`src/rtl/shadow_pkg.sv`:
```
// Shared types for the shadow chain collector: FSM encoding and FIFO entry layout.
package shadow_pkg;

   typedef enum logic [2:0] {
      ST_IDLE  = 3'd0,
      ST_DUMP  = 3'd1,
      ST_FLUSH = 3'd2,
      ST_TRAIL = 3'd3,
      ST_DRAIN = 3'd4
   } state_e;

   localparam int BIT_CNT_W = 32;

   // The trailer flag sits directly above the data bits of each FIFO entry.
   function automatic int last_pos(input int word_w);
      return word_w;
   endfunction

endpackage

```
`src/rtl/shadow_word_fifo.sv`:
```
// Word buffer for the collector: combinational head, registered full/empty flags.
module shadow_word_fifo #(
   parameter int W     = 33,
   parameter int DEPTH = 8
) (
   input  logic         clk,
   input  logic         rst,
   input  logic         push,
   input  logic [W-1:0] wdata,
   input  logic         pop,
   output logic [W-1:0] rdata,
   output logic         full,
   output logic         empty
);

   localparam int AW = $clog2(DEPTH);

   logic [W-1:0]  mem [DEPTH];
   logic [AW-1:0] wr_ptr;
   logic [AW-1:0] rd_ptr;
   logic [AW:0]   cnt;
   logic          wr_ok;
   logic          rd_ok;

   assign full  = (cnt == (AW+1)'(DEPTH));
   assign empty = (cnt == '0);

   // A push into a full buffer succeeds when the head leaves in the same cycle.
   assign rd_ok = pop && !empty;
   assign wr_ok = push && (!full || rd_ok);

   assign rdata = empty ? '0 : mem[rd_ptr];

   always_ff @(posedge clk) begin
      if (wr_ok)
         mem[wr_ptr] <= wdata;
   end

   always_ff @(posedge clk) begin
      if (rst) begin
         wr_ptr <= '0;
         rd_ptr <= '0;
         cnt    <= '0;
      end else begin
         if (wr_ok)
            wr_ptr <= wr_ptr + AW'(1);
         if (rd_ok)
            rd_ptr <= rd_ptr + AW'(1);
         case ({wr_ok, rd_ok})
            2'b10:   cnt <= cnt + (AW+1)'(1);
            2'b01:   cnt <= cnt - (AW+1)'(1);
            default: cnt <= cnt;
         endcase
      end
   end

endmodule

```
`src/rtl/shadow_chain_collector.sv`:
```
// Collects a serial shadow-chain dump LSB-first into words, then appends a
// trailer word carrying the total bit count.
module shadow_chain_collector
   import shadow_pkg::*;
#(
   parameter int WORD_W     = 32,
   parameter int FIFO_DEPTH = 8
) (
   input  logic              sh_clk,
   input  logic              sh_rst,
   input  logic              start,
   output logic              dump_en,
   input  logic              ch_in,
   input  logic              ch_in_vld,
   input  logic              ch_in_done,
   output logic [WORD_W-1:0] word_data,
   output logic              word_vld,
   input  logic              word_rdy,
   output logic              word_last,
   output logic              busy,
   output logic              overflow
);

   localparam int AW = (WORD_W > 1) ? $clog2(WORD_W) : 1;
   localparam int EW = WORD_W + 1;
   localparam int LP = last_pos(WORD_W);

   state_e                 state;
   logic [WORD_W-1:0]      asm_q;
   logic [WORD_W-1:0]      asm_nxt;
   logic [AW-1:0]          asm_cnt;
   logic [BIT_CNT_W-1:0]   bit_cnt;
   logic                   word_done;

   logic                   push;
   logic [WORD_W-1:0]      push_data;
   logic                   push_last;
   logic [EW-1:0]          fifo_wdata;
   logic [EW-1:0]          fifo_head;
   logic                   fifo_full;
   logic                   fifo_empty;
   logic                   can_push;

   assign busy      = (state != ST_IDLE);
   assign dump_en   = (state == ST_DUMP) && !fifo_full;
   assign word_vld  = !fifo_empty;
   assign word_data = fifo_head[WORD_W-1:0];
   assign word_last = fifo_head[LP];

   // Full is only a blocker when the head is not leaving this cycle.
   assign can_push  = !fifo_full || word_rdy;
   assign word_done = (asm_cnt == AW'(WORD_W - 1));

   always_comb begin
      asm_nxt          = asm_q;
      asm_nxt[asm_cnt] = ch_in;
   end

   always_comb begin
      push      = 1'b0;
      push_data = '0;
      push_last = 1'b0;
      case (state)
         ST_DUMP: begin
            if (ch_in_vld && word_done) begin
               push      = 1'b1;
               push_data = asm_nxt;
            end
         end
         ST_FLUSH: begin
            if (asm_cnt != '0 && can_push) begin
               push      = 1'b1;
               push_data = asm_q;
            end
         end
         ST_TRAIL: begin
            if (can_push) begin
               push      = 1'b1;
               push_data = WORD_W'(bit_cnt);
               push_last = 1'b1;
            end
         end
         default: ;
      endcase
   end

   always_comb begin
      fifo_wdata     = EW'(push_data);
      fifo_wdata[LP] = push_last;
   end

   always_ff @(posedge sh_clk) begin
      if (sh_rst) begin
         state    <= ST_IDLE;
         asm_q    <= '0;
         asm_cnt  <= '0;
         bit_cnt  <= '0;
         overflow <= 1'b0;
      end else begin
         case (state)
            ST_IDLE: begin
               if (start) begin
                  state    <= ST_DUMP;
                  asm_q    <= '0;
                  asm_cnt  <= '0;
                  bit_cnt  <= '0;
                  overflow <= 1'b0;
               end
            end
            ST_DUMP: begin
               // A bit arriving with done is still taken before leaving DUMP.
               if (ch_in_vld) begin
                  if (bit_cnt != '1)
                     bit_cnt <= bit_cnt + BIT_CNT_W'(1);
                  if (word_done) begin
                     asm_q   <= '0;
                     asm_cnt <= '0;
                     if (!can_push)
                        overflow <= 1'b1;
                  end else begin
                     asm_q   <= asm_nxt;
                     asm_cnt <= asm_cnt + AW'(1);
                  end
               end
               if (ch_in_done)
                  state <= ST_FLUSH;
            end
            ST_FLUSH: begin
               if (asm_cnt == '0) begin
                  state <= ST_TRAIL;
               end else if (can_push) begin
                  state   <= ST_TRAIL;
                  asm_q   <= '0;
                  asm_cnt <= '0;
               end
            end
            ST_TRAIL: begin
               if (can_push)
                  state <= ST_DRAIN;
            end
            ST_DRAIN: begin
               if (fifo_empty)
                  state <= ST_IDLE;
            end
            default: state <= ST_IDLE;
         endcase
      end
   end

   shadow_word_fifo #(
      .W     (EW),
      .DEPTH (FIFO_DEPTH)
   ) u_fifo (
      .clk   (sh_clk),
      .rst   (sh_rst),
      .push  (push),
      .wdata (fifo_wdata),
      .pop   (word_rdy),
      .rdata (fifo_head),
      .full  (fifo_full),
      .empty (fifo_empty)
   );

endmodule

```
`config.mk`:
```
export PLATFORM = asap7
export DESIGN_NAME = shadow_chain_collector
export DESIGN_NICKNAME = d
export VERILOG_FILES = /design/src/rtl/shadow_pkg.sv /design/src/rtl/shadow_word_fifo.sv /design/src/rtl/shadow_chain_collector.sv
export SDC_FILE = /design/constraint.sdc
export NUM_CORES = 1
export LEC_CHECK = 0
export BUFFER_PORTS_ARGS = -buffer_cell BUFx2_ASAP7_75t_R
export CORE_MARGIN = 0.75
export CORE_UTILIZATION = 40
export CORNER = BC
export DETAILED_ROUTE_END_ITERATION = 16
export GPL_TIMING_DRIVEN = 0
export PLACE_DENSITY_LB_ADDON = 0.08
export SLEW_MARGIN = 5
export SYNTH_ARGS = -nofsm -noshare
export SYNTH_HDL_FRONTEND = slang
export SYNTH_SLANG_ARGS = --single-unit
export TNS_END_PERCENT = 30
```
`constraint.sdc`:
```
# times in ps, capacitances in fF
create_clock -name sh_clk -period 435 [get_ports sh_clk]
set_input_delay 87 -clock sh_clk [delete_from_list [all_inputs] [get_ports sh_clk]]
set_output_delay 87 -clock sh_clk [all_outputs]
set_load 1 [all_outputs]
```
==> reports/results.tsv, run 1 <==
stage	metric	value	unit
outcome	outcome	finished, final reports clean	
pwr	pwr/cell area	13000	nW/um^2
pwr	Seq pwr share	38.7	%
clock_network	CTS H-Tree Depth	1	
pwr	internal power	0.00261	W
synth	sequential share of the synthesized area	37.6	%
pwr	Sw Share	31.0	%
worst_setup_path	slowest CP cell	DFFHQNx1	
clock_network	Hold-fix buffers, CTS	0	
drt	initial drt markers	499	
min_path	Worst Hold Class	flop to flop	
timing	Tcrit/Tclk final	86.8	%
final_layout	ratio of cells with drive above 1 in the final layout	27.0	%
flow_run	max-cap viol count	0	
timing	Hold Fails Final Rpt	0	
synth	Post-Syn Area	271	um^2
grt	grt total ovfl	0	
clock_network	CTS sink count	350	
clock_network	Reg clk slew, reported paths	16	ps
pwr	P_sw	0.00117	W
drt	antenna viol nets, final	0	
synth	Top FF cell, synth	DFFHQNx1	
clock_network	postcts setup bufs	0	
timing	setup TNS	0	ps
drt	final WL	7850	um
worst_setup_path	CP dominant cell by count	BUFx2	
pwr	Leak	211	nW
placement	hpwl dp	5930	um
drt	via count	21000	
pwr	total power draw	0.00379	W
synth	Syn Area/Cell	0.123	um^2
grt	Global Route Usage Sum	12.1	%
synth	cells after synthesis	2209	
timing	unrepaired setup endpoints after global routing	no	
clock_network	CTS Buffer Depth	3	
final_layout	net count reported at finish	2282	
worst_setup_path	Top Family by Delay on Critical Path	buffers and inverters	
die	total I/O pin count	44	
clock_network	Num CTS Buffers	21	
worst_setup_path	Setup CP Type	flop to primary output	
final_layout	number of fillers in the final layout	3479	
timing	Clock Skew	9.11	ps
drt	post-DR wirelength/cell	3.10	um
placement	RD Place Congestion	0.597	
worst_setup_path	worst path required time	348	ps
timing	worst rel slew slack	67.2	%
worst_setup_path	CP Max Fanout	10	
synth	Net Count, Synth	2217	
clock_network	clk root buf	BUFx8	
clock_network	Worst-Skew Late Latency	72	ps
final_layout	Area Growth Syn to Fin	7.55	%
worst_setup_path	CP Buf/Inv Count	4	
synth	Yosys cell types	36	
synth	Yosys reg bits	350	
drt	Residual DRC	0	
synth	YS warnings	1	
die	Die X	27.5	um
grt	first-pass GRT wire length	11300	um
drt	vias per inst	8.32	
timing	slew of the pin with the lowest slew margin	105	ps
die	num rows	96	
worst_setup_path	CP startpoint kind	flop	
clock_network	Resize count post-CTS	0	
pwr	clock network fraction of design power	30.2	%
timing	Tmin final	378	ps
die	die height	27.5	um
drt	TritonRoute pass-1 iters	4	
pwr	worst vdd ir	0.00495	V
worst_setup_path	CP Data Arrival Time	291	ps
timing	Max Fclk	2650	MHz
worst_setup_path	crit-path cells	INVx1, BUFx2, BUFx2, OA211x2, OR3x1, AND3x1, BUFx2	
worst_setup_path	highest cell delay on the worst timing path	51	ps
timing	Setup violations, final	0	
pwr	logic gate share of total power	31.1	%
placement	Port Buffers	42	
synth	FFs w/ async S/R, synth	0	%
worst_setup_path	crit end category	primary output	
clock_network	CTS tree	built	
die	Core Area	675	um^2
final_layout	ANT cells	0	
timing	max-slew violations	0	
die	Die Area	759	um^2
die	initial core utilization	40.2	%
grt	vias in the first global route	18300	
grt	largest net degree at the start of global routing	24	
[path summary, 6_finish.rpt]
path	from	end	slack (ps)	cells after the start
setup / recovery	flop	word_data[19]	57	7
hold / removal	u_fifo.mem[5][6]$_DFFE_PP_	u_fifo.mem[5][6]$_DFFE_PP_	36	1
setup reg to reg	asm_cnt[3]$_SDFFE_PP0P_	u_fifo.cnt[2]$_SDFFE_PP0P_	107	13
hold reg to reg	u_fifo.mem[5][6]$_DFFE_PP_	u_fifo.mem[5][6]$_DFFE_PP_	36	1
[synth_stat cells, drive strengths merged (3+ instances only)]
cell	instances	area share (%)
INV	231	3.7
AOI221	3	0.23
OR3	142	4.6
OR2	20	0.64
NAND3	3	0.18
BUF	221	6.6
AND2	20	0.64
AND3	270	8.7
AO221	12	0.64
AND5	15	0.64
AOI21	242	10
OR4	34	1.3
OAI21	10	0.43
AO21	118	3.8
OA211	180	7.7
AO32	5	0.21
NAND2	194	6.4
DFFHQN	350	38
AND4	7	0.26
NOR2	22	0.71
AOI211	3	0.19
OA21	79	3.0
OR5	14	0.60
OA22	7	0.38
[sequential cells by signal, indices dropped and copies added (netlist names), named ones only]
signal         flops
asm_cnt            5
asm_q             32
bit_cnt           32
overflow           1
state              3
u_fifo.cnt         4
u_fifo.mem       264
u_fifo.rd_ptr      3
u_fifo.wr_ptr      3
[worst reg2reg max path, stage delays in order (launching register included)]
cell	delay, ps
DFFHQNx1	37
BUFx3	20
AND5x1	42
OR4x1	21
BUFx3	20
NOR2x1	20
OR3x1	28
BUFx2	22
INVx1	13
FAx1	19
OR3x1	24
AO21x1	20
NAND3x1	13
AND3x1	19
[power by group through the flow]
stage / Sequential [W] / Clock (W) / Combinational [W]
6_report: 0.00147 / 0.00115 / 0.00118
5_1_grt: 0.00147 / 0.00118 / 0.00123
4_1_cts: 0.00147 / 0.00115 / 0.00118
3_5_place_dp: 0.00151 / 0 / 0.00118
3_3_place_gp: 0.00151 / 0 / 0.00117
2_1_floorplan: 0.00150 / 0 / 0.000900
[metal layers]
metal / vias up / track usage (%) / wire [um] / part of all wire, %
M1: 7799 / - / - / -
M2: 12100 / 27.5 / 3040 / 39
M3: 1008 / 27.3 / 4150 / 53
M4: 118 / 1.58 / 509 / 6.5
M5: 0 / 1.67 / 148 / 1.9
M6: 0 / 0 / 0 / 0
M7: - / 0 / 0 / 0
[layout make-up]
cell class	count	area, um^2	area share, %
repair buffers	42	3.06	1.05
clock inverters	1	0.102	0.0350
flip-flops and latches	350	102	35.0
inverters	231	10.1	3.46
well taps	241	7.03	2.41
plain buffers	221	17.9	6.14
clock buffers	36	10.3	3.53
multi-input cells	1407	141	48.4
[kinds of logic (layout without fill, tap and decap cells)]
group / after synthesis / in the layout / share of synthesized area (%)
compound gates: 662 / 662 / 27.2
fa+ha+maj: 1 / 1 / 0.0752
simple gates: 742 / 742 / 24.7
flops: 350 / 350 / 37.6
xor+xnor: 2 / 2 / 0.118
buf+inv: 452 / 531 / 10.3
[through the flow]
step,area [um^2],setup WS (ps),util (%),hold WS (ps),cells
2_1_floorplan,271,124,-,35.2,2209
5_1_grt,292,47.4,43.3,36.9,2529
3_5_place_dp,281,79.6,41.7,36.2,2492
3_3_place_gp,281,81.3,41.7,35.9,2492
6_report,292,57.2,43.3,36.1,2529
4_1_cts,292,54.2,43.3,36.4,2529
[layout by cell type, fill, tap and decap left out, types with 34 or more instances in the layout]
master    count
DFFHQNx1    350
AND3x1      270
AOI21x1     242
INVx1       231
BUFx2       203
NAND2x1     187
OA211x2     180
OR3x1       142
AO21x1      117
OA21x2       79
BUFx3        45
OR4x1        34
Power figures use the tool's default switching activity.
==> run 2: changes to the inputs <==
SYNTH_HIERARCHICAL = 1   (was default)
SYNTH_MINIMUM_KEEP_SIZE = 0   (was default)
==> run 2 against run 1 <==
Effect of this change: hold slack improved by 0.57 ps; critical path depth increased by 8; global-route usage down 0.92 points.
==> reports/results.tsv, run 2 <==
stage	metric	value	unit	change
die	Die Area	742	um^2	-2.2%
clock_network	CTS tree	built		
timing	Setup violations, final	0		unchanged
timing	Clock Skew	10.5	ps	+1.36 ps
synth	top cells by count, synth	350 x DFFHQNx1, 299 x NAND2x1, 189 x INVx1		
synth	FFs w/ async S/R, synth	0	%	unchanged
clock_network	Worst-Skew Late Latency	74	ps	+2 ps
final_layout	ratio of cells with drive above 1 in the final layout	29.2	%	+2.2 points
synth	most frequent cell after synthesis	DFFHQNx1		
final_layout	number of fillers in the final layout	3360		-3.4%
die	die height	27.2	um	-1.1%
timing	worst rel slew slack	76.4	%	+9.2 points
final_layout	Largest Register	u_fifo/mem		
clock_network	Resize count post-CTS	0		unchanged
grt	first-pass GRT wire length	10200	um	-9.1%
pwr	pwr/cell area	14800	nW/um^2	+14%
drt	TritonRoute pass-1 iters	4		unchanged
drt	vias per inst	7.90		-4.9%
clock_network	CTS H-Tree Depth	1		unchanged
clock_network	clk root buf	BUFx8		
timing	Tcrit/Tclk final	92.0	%	+5.2 points
synth	sequential share of the synthesized area	38.5	%	+0.90 points
grt	grt total ovfl	0		unchanged
pwr	Leak	197	nW	-6.6%
final_layout	Design Area, Final	284	um^2	-2.9%
synth	area share of the largest cell type after synthesis	38.5	%	+0.90 points
drt	post-DR wirelength/cell	2.86	um	-7.9%
clock_network	CTS sink count	350		unchanged
timing	Hold Fails Final Rpt	0		unchanged
worst_setup_path	CP Data Arrival Time	469	ps	+178 ps
pwr	worst vdd ir	0.00478	V	-3.3%
worst_setup_path	crit end category	flop		
clock_network	postcts setup bufs	0		unchanged
placement	area post-placement	275	um^2	-2.3%
grt	vias in the first global route	17400		-5.0%
die	initial core utilization	40.2	%	about the same
clock_network	CTS Buffer Depth	3		unchanged
synth	top post-synthesis cells by area	DFFHQNx1 38%, NAND2x1 9.9%, OA211x2 7.3%		
worst_setup_path	CP startpoint kind	flop		
clock_network	Num CTS Buffers	21		unchanged
timing	setup TNS	0	ps	unchanged
final_layout	most frequent cells in the layout	350 x DFFHQNx1, 299 x NAND2x1, 189 x INVx1		
synth	cells after synthesis	2125		-3.8%
placement	RD Place Congestion	0.573		-4.0%
die	Die X	27.2	um	-1.1%
die	num rows	95		-1.0%
synth	Syn Area/Cell	0.125	um^2	+1.5%
min_path	Worst Hold Class	flop to flop		
synth	YS warnings	33		+32
placement	hpwl dp	5140	um	-13%
drt	Residual DRC	0		unchanged
timing	max-slew violations	0		unchanged
synth	Top FF cell, synth	DFFHQNx1		
timing	Fin Hold WS	36.7	ps	+0.567 ps
grt	Global Route Usage Sum	11.2	%	-0.92 points
synth	Post-Syn Area	265	um^2	-2.3%
synth	Net Count, Synth	2133		-3.8%
synth	Yosys top cell by area	DFFHQNx1		
grt	largest net degree at the start of global routing	25		+4.2%
final_layout	Layout Cells excl Fill	2442		-3.4%
drt	antenna viol nets, final	0		unchanged
final_layout	Area Growth Syn to Fin	6.97	%	
die	total I/O pin count	44		unchanged
worst_setup_path	CP Max Fanout	12		+2
timing	unrepaired setup endpoints after global routing	no		
final_layout	registers with the most flip-flops	u_fifo/mem x264, asm_q x32, bit_cnt x32		
clock_network	Hold-fix buffers, CTS	0		unchanged
final_layout	Largest register FFs	264		unchanged
outcome	outcome	finished, final reports clean		
placement	Port Buffers	42		unchanged
drt	via count	19300		-8.2%
flow_run	max-cap viol count	0		unchanged
worst_setup_path	Setup CP Type	flop to flop		
synth	Yosys reg bits	350		unchanged
timing	Max Fclk	2500	MHz	-5.6%
drt	initial drt markers	412		-17%
timing	Tmin final	400	ps	+22.5 ps
synth	Yosys cell types	46		+28%
worst_setup_path	worst path required time	503	ps	+155 ps
final_layout	ANT cells	0		unchanged
placement	dpl cells	2405		-3.5%
final_layout	commonest non-fill, non-tap cell in the layout	DFFHQNx1		
drt	final WL	6980	um	-11%
final_layout	net count reported at finish	2198		-3.7%
die	Core Area	659	um^2	-2.3%
timing	slew of the pin with the lowest slew margin	75.5	ps	-29.3 ps
clock_network	Reg clk slew, reported paths	15	ps	about the same
run 2: per-layer routing:
metal  wire, um  global-route usage, %  share of wire (%)
M2         2890                   26.9                 41
M6            0                      0                  0
M4          425                   1.51                6.1
M5          132                   1.49                1.9
M7            0                      0                  0
M3         3530                   24.0                 51
run 2: final timing paths:
| check | from | end | slack [ps] | cells after the start |
|---|---|---|---|---|
| max | u_fifo/cnt[0]$_SDFFE_PP0P_ | u_fifo/cnt[2]$_SDFFE_PP0P_ | 35 | 15 |
| min | overflow$_SDFFE_PP0P_ | overflow$_SDFFE_PP0P_ | 37 | 1 |
| max reg2reg | u_fifo/cnt[0]$_SDFFE_PP0P_ | u_fifo/cnt[2]$_SDFFE_PP0P_ | 35 | 15 |
| min reg2reg | overflow$_SDFFE_PP0P_ | overflow$_SDFFE_PP0P_ | 37 | 1 |
run 2: critical path, cell delays in order (launching register included):
cell,delay [ps]
DFFHQNx1,55
AND3x2,27
AND2x2,20
AND2x2,16
OR4x1,26
BUFx2,18
INVx1,33
OR3x1,23
BUFx2,27
NOR2x1,17
FAx1,25
INVx1,9
OR4x1,26
OA211x2,26
XOR2x2,24
AND2x2,14
run 2: where the power goes:
group / internal [W] / total (W) / switching, W
clock: 0.000485 / 0.000953 / 0.000468
combinational: 0.000768 / 0.00156 / 0.000794
sequential: 0.00152 / 0.00168 / 0.000158
total: 0.00278 / 0.00420 / 0.00142
run 2: layout make-up:
| type | instances | area [um^2] | area share (%) |
|---|---|---|---|
| buffer | 178 | 15.2 | 5.35 |
| clock buffer | 28 | 7.35 | 2.59 |
| clock inverter | 9 | 1.14 | 0.401 |
| inverter | 190 | 8.33 | 2.94 |
| multi-input combinational | 1407 | 140 | 49.2 |
| sequential | 350 | 102 | 36.0 |
| tap | 238 | 6.94 | 2.45 |
| timing repair buffer | 42 | 3.06 | 1.08 |
run 2: kinds of logic after synthesis:
| family | count (synthesis) | synth area share [%] |
|---|---|---|
| compound gates | 623 | 25.4 |
| xor+xnor | 6 | 0.363 |
| fa+ha+maj | 1 | 0.0770 |
| buf+inv | 368 | 8.87 |
| flops | 350 | 38.5 |
| simple gates | 777 | 26.8 |
run 2: per-stage QoR:
stage,setup WS [ps],power [W],utilization [%]
4_1_cts,34.3,0.00421,43.0
5_1_grt,17.4,0.00432,43.0
3_3_place_gp,11.0,0.00328,41.7
2_1_floorplan,71.3,0.00299,-
6_report,34.7,0.00420,43.0
3_5_place_dp,9.07,0.00328,41.7
==> run 3: changes to the inputs <==
ABC_CLOCK_PERIOD_IN_PS = 370   (was default)
CORE_UTILIZATION = 41   (was 40)
clock period = 370 ps   (was 435 ps; I/O delays follow)
==> run 3 against run 2 <==
Effect of this change: via count increased by 0.12%; clock-buffer cell count grew 4; critical path type is now flop to primary output; utilization up 1.5 points; die area shrank 2.3%; sequential cell count unchanged; final area barely moved; clock skew shrank 3.0 ps; clock power is 19% higher; critical endpoint is now word_data[31].
==> reports/results.tsv, run 3 (synthesis results as in run 2) <==
stage	metric	value	unit	change
outcome	outcome	finished, final reports clean		
timing	worst rel slew slack	79.2	%	+2.8 points
flow_run	max-cap viol count	0		unchanged
die	die height	26.9	um	-1.2%
final_layout	Layout Cells excl Fill	2441		-0.041%
timing	Clock Skew	7.43	ps	-3.03 ps
worst_setup_path	R2R cell count	14		-1
placement	Port Buffers	42		unchanged
min_path	Worst Hold Class	primary input to flop		
worst_setup_path	worst path required time	296	ps	-207 ps
grt	M3 global-route usage	24.6	%	+0.66 points
drt	Residual DRC	0		unchanged
die	total I/O pin count	44		unchanged
drt	antenna viol nets, final	0		unchanged
grt	largest net degree at the start of global routing	24		-4.0%
final_layout	ratio of cells with drive above 1 in the final layout	29.7	%	+0.49 points
drt	initial drt markers	398		-3.4%
die	num rows	93		-2.1%
placement	dpl cells	2400		-0.21%
min_path	worst min-delay path startpoint	sh_rst		
pwr	worst vdd ir	0.00539	V	+13%
clock_network	CTS H-Tree Depth	1		unchanged
final_layout	ANT cells	0		unchanged
die	Core Area	637	um^2	-3.3%
grt	vias in the first global route	17100		-1.3%
clock_network	Hold-fix buffers, CTS	0		unchanged
clock_network	CTS sink count	350		unchanged
worst_setup_path	CP Data Arrival Time	284	ps	-184 ps
worst_setup_path	highest cell delay on the worst timing path	47	ps	-8 ps
grt	grt total ovfl	0		unchanged
drt	post-DR wirelength/cell	2.87	um	+0.23%
grt	first-pass GRT wire length	10200	um	about the same
die	initial core utilization	41.6	%	+1.4 points
grt	M2 GRT Util	27.1	%	+0.26 points
final_layout	Util after Layout	44.5	%	+1.5 points
worst_setup_path	CP startpoint kind	flop		
clock_network	Worst-Skew Late Latency	72	ps	-2 ps
worst_setup_path	crit end category	primary output		
min_path	Hold EP	u_fifo/cnt[1]$_SDFFE_PP0P_		
final_layout	number of fillers in the final layout	3291		-2.1%
timing	max-slew violations	0		unchanged
final_layout	commonest non-fill, non-tap cell in the layout	DFFHQNx1		
worst_setup_path	reg2reg end	u_fifo/mem[3][24]$_DFFE_PP_		
drt	vias per inst	7.92		+0.16%
timing	Setup violations, final	0		unchanged
clock_network	clk root buf	BUFx8		
clock_network	CTS Buffer Depth	3		unchanged
grt	M4 Resource Use GR	1.07	%	-0.43 points
die	Die X	26.9	um	-1.2%
timing	Tmin final	358	ps	
final_layout	Largest register FFs	264		unchanged
drt	final WL	6990	um	+0.19%
min_path	Hold Crit Depth	3		+2
timing	slew of the pin with the lowest slew margin	66.4	ps	-9.09 ps
clock_network	Reg clk slew, reported paths	15	ps	about the same
final_layout	registers with the most flip-flops	u_fifo/mem x264, asm_q x32, bit_cnt x32		
final_layout	Largest Register	u_fifo/mem		
timing	final setup margin	11.7	ps	-23.0 ps
worst_setup_path	Setup CP Type	flop to primary output		
final_layout	most frequent cells in the layout	345 x DFFHQNx1, 299 x NAND2x1, 188 x AO21x1		
timing	unrepaired setup endpoints after global routing	no		
clock_network	CTS tree	built		
timing	Hold Fails Final Rpt	0		unchanged
clock_network	Num CTS Buffers	21		unchanged
worst_setup_path	crit-path cells	BUFx2, BUFx2, NAND2x1, OA211x2, OR3x1, AND3x1, BUFx2		
grt	Global Route Usage Sum	11.3	%	+0.13 points
placement	hpwl dp	5110	um	-0.50%
timing	Tcrit/Tclk final	96.8	%	
worst_setup_path	reg2reg setup slack	12	ps	-23 ps
final_layout	net count reported at finish	2203		+0.23%
timing	Max Fclk	2790	MHz	
die	Die Area	725	um^2	-2.3%
final_layout	Area Growth Syn to Fin	7.07	%	about the same
placement	RD Place Congestion	0.591		+3.0%
drt	via count	19300		+0.12%
pwr	pwr/cell area	17500	nW/um^2	+18%
worst_setup_path	CP dominant cell by count	BUFx2		
placement	pre-CTS WS	-38.0	ps	-47.0 ps
worst_setup_path	slowest CP cell	DFFHQNx1		
pwr	Leak	198	nW	+0.58%
drt	TritonRoute pass-1 iters	4		unchanged
grt	most crowded layer after global routing	M2		
worst_setup_path	FF-to-FF Start	u_fifo/cnt[3]$_SDFFE_PP0P_		
worst_setup_path	CP Max Fanout	10		-2
## run 3: cell types whose count changed in the layout (fill, tap and decap cells not counted), sizes merged
cell | previous run | this run
INV | 198 | 194
BUF | 248 | 257
CKINVDC | 1 | 0
## run 3: power by group
group / leakage, nW / switching [W] / internal [W]
combinational: 142 / 0.000941 / 0.000910
clock: 8.00 / 0.000534 / 0.000599
sequential: 48.8 / 0.000178 / 0.00179
total: 198 / 0.00165 / 0.00330
## run 3: metrics by stage
stage	power (W)	cell area, um^2	hold slack (ps)	setup TNS (ps)
final	0.00495	284	33.9	0
after CTS	0.00497	284	30.6	0
after detailed placement	0.00386	275	37.0	-3591
after floorplan	0.00352	265	35.3	0
after global placement	0.00385	275	36.5	-3424
after global routing	0.00509	284	30.8	0
## run 3: worst max-delay path: cells and delay by family, from the launching register on
kind                   cells  cell delay, ps
buffers and inverters      3              83
AND/OR/NAND/NOR            3              48
flip-flops                 1              47
AO/OA/AOI/OAI              1              28
## run 3: cell type report
class                           instances  area [um^2]  share of cell area [%]
Sequential cell                       350          102                    36.0
Clock inverter                          4        0.365                   0.128
Tap cell                              233         6.79                    2.39
Multi-Input combinational cell       1407          140                    49.2
Inverter                              190         8.37                    2.95
Buffer                                178         15.2                    5.36
Clock buffer                           32         7.92                    2.79
Timing Repair Buffer                   47         3.50                    1.23
## run 3: worst max-delay path by stage
stage / start / end / slack (ps) / depth (start not counted)
2_1_floorplan: u_fifo/cnt[0]$_SDFFE_PP0P_ / u_fifo/cnt[2]$_SDFFE_PP0P_ / 6 / 15
3_3_place_gp: word_rdy / u_fifo/cnt[2]$_SDFFE_PP0P_ / -37 / 15
3_5_place_dp: word_rdy / u_fifo/cnt[2]$_SDFFE_PP0P_ / -38 / 15
4_1_cts: u_fifo/cnt[3]$_SDFFE_PP0P_ / u_fifo/mem[3][23]$_DFFE_PP_ / 0.2 / 14
5_1_grt: flop / word_data[4] / 3 / 7
6_report: flop / word_data[31] / 12 / 7
## run 3: repair_timing
item,in CTS,in global routing
resized for setup,6,5
endpoints found under the setup margin,211,79
setup buffers,3,2
hold endpoints to repair,0,0
## run 3: routing by layer
metal	routed length, um	up-vias
M1	-	7416
M7	0	-
M5	100	0
M3	3590	870
M6	0	0
M4	383	97
M2	2930	10900
